## src/rtl/fft_frame_sched.sv

```systemverilog
// Purpose: round-robin scheduler sharing one 4-lane FFT core between two frame requesters.
// Latency: request sampled in IDLE -> core start next cycle, beats streamed the cycles after; result window follows core done by one cycle.
// Backpressure: requesters hold REQ until their first GNT; GNT marks each consumed beat, and no new frame is accepted until the current one ends.
module fft_frame_sched #(
  parameter int LOAD_BEATS = 4,
  parameter int TIMEOUT    = 255,
  parameter int FCNT_W     = 16
) (
  input  logic              i_clk,
  input  logic              i_rst_n,
  input  logic [1:0]        i_req,
  input  logic [255:0]      i_din0,
  input  logic [255:0]      i_din1,
  output logic [1:0]        o_gnt,
  output logic              o_core_start,
  output logic [63:0]       o_core_d0,
  output logic [63:0]       o_core_d1,
  output logic [63:0]       o_core_d2,
  output logic [63:0]       o_core_d3,
  input  logic              i_core_done,
  output logic              o_res_valid,
  output logic              o_res_id,
  output logic              o_busy,
  output logic              o_err,
  output logic [FCNT_W-1:0] o_frm_cnt
);

  // Beat counter covers 0..LOAD_BEATS-1 (at least one bit); wait counter covers 0..TIMEOUT.
  localparam int BCW = (LOAD_BEATS > 1) ? $clog2(LOAD_BEATS) : 1;
  localparam int WCW = (TIMEOUT > 1) ? $clog2(TIMEOUT + 1) : 1;
  localparam logic [BCW-1:0] BEAT_LAST = BCW'(LOAD_BEATS - 1);
  localparam logic [WCW-1:0] WAIT_MAX  = WCW'(TIMEOUT);

  typedef enum logic [2:0] {
    S_IDLE   = 3'd0,
    S_START  = 3'd1,
    S_LOAD   = 3'd2,
    S_WAIT   = 3'd3,
    S_UNLOAD = 3'd4
  } state_t;

  state_t              r_state;
  state_t              w_state_nxt;
  logic [BCW-1:0]      r_beat;
  logic [WCW-1:0]      r_wait;
  logic                r_owner;
  logic                r_last;
  logic                r_err;
  logic [FCNT_W-1:0]   r_frm_cnt;

  logic                w_pick;
  logic                w_load;
  logic                w_beat_last;
  logic                w_timeout;
  logic                w_frame_done;
  logic [255:0]        w_din_sel;

  assign w_beat_last = (r_beat == BEAT_LAST);

  // Arbitration: a lone requester wins outright; under contention the one that did not own the last frame wins.
  always_comb begin
    w_pick = r_owner;
    case (i_req)
      2'b01:   w_pick = 1'b0;
      2'b10:   w_pick = 1'b1;
      2'b11:   w_pick = ~r_last;
      default: w_pick = r_owner;
    endcase
  end

  // State register; reset drops any frame in flight.
  always_ff @(posedge i_clk or negedge i_rst_n) begin
    if (!i_rst_n) begin
      r_state <= S_IDLE;
    end else begin
      r_state <= w_state_nxt;
    end
  end

  // Next-state and per-state strobes; a done on the timeout cycle takes priority over the watchdog.
  always_comb begin
    w_state_nxt  = r_state;
    o_core_start = 1'b0;
    o_gnt        = 2'b00;
    o_res_valid  = 1'b0;
    w_load       = 1'b0;
    w_timeout    = 1'b0;
    w_frame_done = 1'b0;
    case (r_state)
      S_IDLE: begin
        if (i_req != 2'b00) begin
          w_state_nxt = S_START;
        end
      end
      S_START: begin
        o_core_start = 1'b1;
        w_state_nxt  = S_LOAD;
      end
      S_LOAD: begin
        w_load = 1'b1;
        o_gnt  = r_owner ? 2'b10 : 2'b01;
        if (w_beat_last) begin
          w_state_nxt = S_WAIT;
        end
      end
      S_WAIT: begin
        if (i_core_done) begin
          w_state_nxt = S_UNLOAD;
        end else if (r_wait == WAIT_MAX) begin
          w_state_nxt = S_IDLE;
          w_timeout   = 1'b1;
        end
      end
      S_UNLOAD: begin
        o_res_valid = 1'b1;
        if (w_beat_last) begin
          w_state_nxt  = S_IDLE;
          w_frame_done = 1'b1;
        end
      end
      default: begin
        w_state_nxt = S_IDLE;
      end
    endcase
  end

  // Owner is latched when a frame is accepted; LAST records who finished (or timed out) most recently.
  always_ff @(posedge i_clk or negedge i_rst_n) begin
    if (!i_rst_n) begin
      r_owner <= 1'b0;
      r_last  <= 1'b1;
    end else begin
      if ((r_state == S_IDLE) && (i_req != 2'b00)) begin
        r_owner <= w_pick;
      end
      if (w_timeout || w_frame_done) begin
        r_last <= r_owner;
      end
    end
  end

  // Beat counter is shared by LOAD and UNLOAD; it is back at zero whenever either phase begins.
  always_ff @(posedge i_clk or negedge i_rst_n) begin
    if (!i_rst_n) begin
      r_beat <= '0;
    end else if ((w_load || o_res_valid) && !w_beat_last) begin
      r_beat <= r_beat + BCW'(1);
    end else begin
      r_beat <= '0;
    end
  end

  // Wait counter runs only while staying in WAIT, so it reads zero on every WAIT entry.
  always_ff @(posedge i_clk or negedge i_rst_n) begin
    if (!i_rst_n) begin
      r_wait <= '0;
    end else if ((r_state == S_WAIT) && (w_state_nxt == S_WAIT)) begin
      r_wait <= r_wait + WCW'(1);
    end else begin
      r_wait <= '0;
    end
  end

  // Error pulse lands on the first IDLE cycle after a watchdog expiry; completed frames bump the counter.
  always_ff @(posedge i_clk or negedge i_rst_n) begin
    if (!i_rst_n) begin
      r_err     <= 1'b0;
      r_frm_cnt <= '0;
    end else begin
      r_err <= w_timeout;
      if (w_frame_done) begin
        r_frm_cnt <= r_frm_cnt + FCNT_W'(1);
      end
    end
  end

  // Core lanes follow the owner's beat combinationally during LOAD and are held at zero otherwise.
  assign w_din_sel = r_owner ? i_din1 : i_din0;
  assign o_core_d0 = w_load ? w_din_sel[63:0]    : 64'd0;
  assign o_core_d1 = w_load ? w_din_sel[127:64]  : 64'd0;
  assign o_core_d2 = w_load ? w_din_sel[191:128] : 64'd0;
  assign o_core_d3 = w_load ? w_din_sel[255:192] : 64'd0;

  assign o_busy    = (r_state != S_IDLE);
  assign o_res_id  = r_owner;
  assign o_err     = r_err;
  assign o_frm_cnt = r_frm_cnt;

endmodule

```

## config.mk

```make
export PLATFORM = asap7
export DESIGN_NAME = fft_frame_sched
export DESIGN_NICKNAME = d
export VERILOG_FILES = /design/src/rtl/fft_frame_sched.sv
export SDC_FILE = /design/constraint.sdc
export NUM_CORES = 1
export LEC_CHECK = 0
export ABC_CLOCK_PERIOD_IN_PS = 280
export BUFFER_PORTS_ARGS = -buffer_cell BUFx4_ASAP7_75t_R
export CAP_MARGIN = 20
export CORE_AREA = 1 1 26.1 26.3
export CORNER = TC
export DETAILED_ROUTE_END_ITERATION = 7
export DIE_AREA = 0 0 27.1 27.3
export SLEW_MARGIN = 30
export SYNTH_ARGS = -nofsm -noshare
export SYNTH_HDL_FRONTEND = slang
export SYNTH_SLANG_ARGS = --single-unit
export TNS_END_PERCENT = 1
```

## constraint.sdc

```tcl
# times in ps, capacitances in fF
create_clock -name i_clk -period 280 [get_ports i_clk]
set_input_delay 28 -clock i_clk [delete_from_list [all_inputs] [get_ports i_clk]]
set_output_delay 28 -clock i_clk [all_outputs]
set_load 0.5 [all_outputs]
```

==> flow_summary.rst <==
.. list-table::
   :header-rows: 1

   * - Metric
     - Value
   * - Outcome
     - finished with violations
   * - Violated checks
     - negative setup slack
   * - Wire length per cell
     - around 4.4 µm
   * - Arrival time of the worst setup path
     - approximately 330 ps
   * - Worst Max-Slew Pin Slew
     - between 80 and 90 ps
   * - Diode count
     - 0
   * - Clock slew at reported path FFs
     - about 14 ps
   * - M3 wire length
     - around 2400 µm
   * - Number of global-route vias before repair
     - approximately 10000
   * - Worst-case hold slack
     - around 8.6 ps
   * - Net load switching power
     - ~970 µW
   * - Number of pins exceeding their max-slew limit in the final report
     - 0
   * - Routed wire length
     - between 6000 and 7000 µm
   * - Number of buffers created by CTS
     - 5
   * - Reg-to-reg startpoint
     - r_state[0]$_DFF_PN0_
   * - Post-layout nets
     - 1811
   * - Synthesized flop and latch total
     - 32
   * - PD cells
     - between 15000 and 20000 mW/mm²
   * - Synth async-reset ratio
     - 1.00
   * - Number of distinct library cells after synthesis
     - 28
   * - CTS root buf
     - BUFx8_ASAP7_75t_R
   * - Cell with the most instances after synthesis
     - AO22x2_ASAP7_75t_R
   * - M4 routed WL
     - between 1000 and 1500 µm
   * - Ratio of final minimum period to clock period
     - 1.26
   * - Top cells by area in the synthesized netlist
     - AO22x2_ASAP7_75t_R 52%, DFFASRHQNx1_ASAP7_75t_R 19%, AO22x1_ASAP7_75t_R 5.3%
   * - Cell area after synthesis
     - between 60 and 70 µm²
   * - Share of final-layout standard cells stronger than drive strength 1
     - 0.876
   * - Register-to-register setup slack
     - just under 3 ps
   * - Sequential power share
     - 0.043
   * - Clock share of power
     - 0.047
   * - Insertion delay of the later-clocked pin in the worst-skew pair
     - between 40 and 50 ps
   * - Worst slew margin
     - 0.736
   * - Number of instances in the synthesized netlist
     - between 400 and 500
   * - Syn. warnings
     - 1
   * - Area of the core region
     - 629 µm²
   * - Vias
     - roughly 10000
   * - Total routed wire length on the M2 layer
     - 2060 µm
   * - Final setup margin
     - -74.0 ps
   * - Maximum number of pins on one net before global-route repair
     - 43
   * - Hold violation count in the final report
     - 0
   * - Number of iterations in the first detailed-routing pass
     - 4
   * - Area growth from synthesis to layout
     - 146%
   * - Total global routing track utilization
     - 0.0989
   * - Area share of the largest cell type after synthesis
     - 0.519
   * - Average size of a mapped cell
     - 0.141 µm²
   * - Skew final
     - 3.24 ps
   * - Initial DRC Count
     - roughly 170
   * - Final setup fails
     - 258
   * - Remaining number of nets flagged by the antenna check after routing
     - 0
   * - Reg2Reg Capture Point
     - o_frm_cnt[7]$_DFFE_PN0P_
   * - Routability Congestion
     - ~0.64
   * - Synth cell count leaders
     - 230 x AO22x2_ASAP7_75t_R, 32 x BUFx2_ASAP7_75t_R, 32 x DFFASRHQNx1_ASAP7_75t_R
   * - Area enclosed by the die boundary
     - ~740 µm²
   * - Level count of the clock H-tree
     - 2
   * - Global-route wire length before repair
     - 8240 µm
   * - Chip width
     - 27.1 µm
   * - Cell count of the worst reg-to-reg path
     - 6
   * - Die Height
     - between 20 and 30 µm
   * - Switching power as a share of total power
     - 0.349
   * - Maximum VDD drop
     - 0.00378 V
   * - Initial Util
     - 0.103
   * - Number of max-capacitance violations reported
     - 0
   * - Highest clock rate
     - 2820 MHz
   * - Largest fanout of any net on the critical path
     - 18
   * - Clock Sink Count
     - 32
   * - Fraction of the yosys area taken by sequential cells
     - 0.188
   * - Ys flop type
     - DFFASRHQNx1_ASAP7_75t_R
   * - Global route overflow
     - 0
   * - Critical-path cell list
     - INVx1, OR3x2, NOR2x2, BUFx4f, BUFx6f, AO22x2, BUFx4
   * - Port Buffer Count
     - 795
   * - Cell with the biggest individual delay on the critical path
     - DFFASRHQNx1_ASAP7_75t_R
   * - Ports
     - ~800
   * - Library cell occupying the most area in the post-synthesis netlist
     - AO22x2_ASAP7_75t_R
   * - Placement Rows
     - 93
   * - Final HPWL DP
     - just under 6000 µm
   * - Worst Path Class, Setup
     - reg2out
   * - Remaining design rule violation count
     - 0
   * - Startpoint type of the worst setup path
     - flop
   * - Critical Path End Type
     - output pin
   * - RSZ-0062 raised after global routing
     - yes
   * - Share of power burned in combinational logic
     - 0.910
   * - Minimum clock period after layout
     - ~350 ps
   * - Vias per Instance
     - approximately 7.0
   * - CTS tree
     - built
   * - Reported leakage power
     - approximately 0.18 µW
   * - Post-route total power
     - approximately 2800 µW
   * - Required time worst endpoint
     - ~250 ps
   * - Delay of the slowest cell on the worst path
     - 64 ps
   * - Path type of the worst min-delay path
     - in2async
   * - Buffer levels on the longest clock path
     - 2
   * - Total internal power
     - around 1800 µW
-- what timing repair did --
item	4_1_cts	5_1_grt
cloned	6	3
endpoints found under the hold margin	31	0
gates resized for setup	50	16
hold buffers	1	0
pin swaps	12	3
endpoints found under the setup margin	258	262
setup buffers	1	9
-- cell usage in the layout (no fill, tap or decap), types with 3 or more instances in the layout --
master                     n
OR4x1_ASAP7_75t_R          8
AND2x2_ASAP7_75t_R         4
BUFx8_ASAP7_75t_R          6
TIEHIx1_ASAP7_75t_R       32
BUFx4_ASAP7_75t_R        792
OR5x1_ASAP7_75t_R          3
XNOR2x2_ASAP7_75t_R        9
INVx1_ASAP7_75t_R         23
AO22x2_ASAP7_75t_R       240
BUFx3_ASAP7_75t_R         26
NOR2x1_ASAP7_75t_R         5
OR3x1_ASAP7_75t_R         10
OAI21x1_ASAP7_75t_R        4
BUFx10_ASAP7_75t_R         3
AND3x1_ASAP7_75t_R        11
BUFx12f_ASAP7_75t_R       14
AO22x1_ASAP7_75t_R        16
NAND2x1_ASAP7_75t_R        6
XOR2x2_ASAP7_75t_R         5
BUFx6f_ASAP7_75t_R        20
XNOR2x1_ASAP7_75t_R        5
DFFASRHQNx1_ASAP7_75t_R   32
-- worst max-delay path: cells and delay by family, from the launching register on --
kind / cells / cell delay (ps)
compound gates: 1 / 33
buf+inv: 4 / 105
flops: 1 / 64
simple gates: 2 / 61
-- cell families after synthesis --
family,share of synthesized area
buffers and inverters,0.0923
DFF,0.188
other,0.000677
and+or+nand+nor,0.0817
AOI/OAI and AO/OA,0.589
xor gates and xnor gates,0.0483
-- flip-flops by register name, summed over array words and instances, names as in the netlist --
name	flops
o_frm_cnt	16
r_beat	2
r_wait	8
o_res_id	1
r_state	3
r_last	1
o_err	1
-- power by group through the flow --
| stage | Clock (µW) | Combinational [µW] | Sequential [µW] |
|---|---|---|---|
| 4_1_cts | 132 | 2460 | 120 |
| 2_1_floorplan | 0 | 962 | 122 |
| 3_3_place_gp | 0 | 2330 | 122 |
| 5_1_grt | 136 | 2650 | 121 |
| 6_report | 131 | 2540 | 120 |
| 3_5_place_dp | 0 | 2330 | 122 |
-- area by class of cell --
type / count / area (µm²)
Tap cell: 186 / 5.42
Multi-Input combinational cell: 341 / 46.7
Fill cell: 2740 / 470
Tie cell: 32 / 1.40
Clock inverter: 1 / 0.0729
Clock buffer: 7 / 1.15
Inverter: 24 / 1.06
Sequential cell: 32 / 12.1
Timing Repair Buffer: 858 / 90.8
-- routing by layer --
metal	global-route usage	up-vias
M1	-	3497
M2	0.185	5258
M7	0	-
M3	0.161	1130
M4	0.0910	450
M6	0.0124	10
M5	0.0515	26
-- through the flow --
step	cells	TNS (ps)	util	area (µm²)	worst slack, ps
final	1481	-16123	0.252	159	-74.0
after global routing	1481	-18785	0.252	159	-82.5
after CTS	1469	-15659	0.249	156	-68.8
after detailed placement	1453	-6581	0.243	153	-50.3
after global placement	1453	-6272	0.243	153	-54.9
after floorplan	489	0	-	65.9	13.5
-- worst max-delay path by stage --
stage	from	cells past startpoint	slack (ps)	to
floorplan	o_frm_cnt[2]$_DFFE_PN0P_	5	14	o_frm_cnt[13]$_DFFE_PN0P_
global placement	r_state[2]$_DFF_PN0_	7	-55	o_core_d3[60]
detailed placement	r_state[2]$_DFF_PN0_	7	-50	o_core_d3[60]
CTS	r_state[2]$_DFF_PN0_	7	-69	o_core_d1[61]
global route	r_state[2]$_DFF_PN0_	8	-82	o_core_d0[57]
finish	r_state[2]$_DFF_PN0_	7	-74	o_core_d2[56]
(Power assumes the default switching activity.)
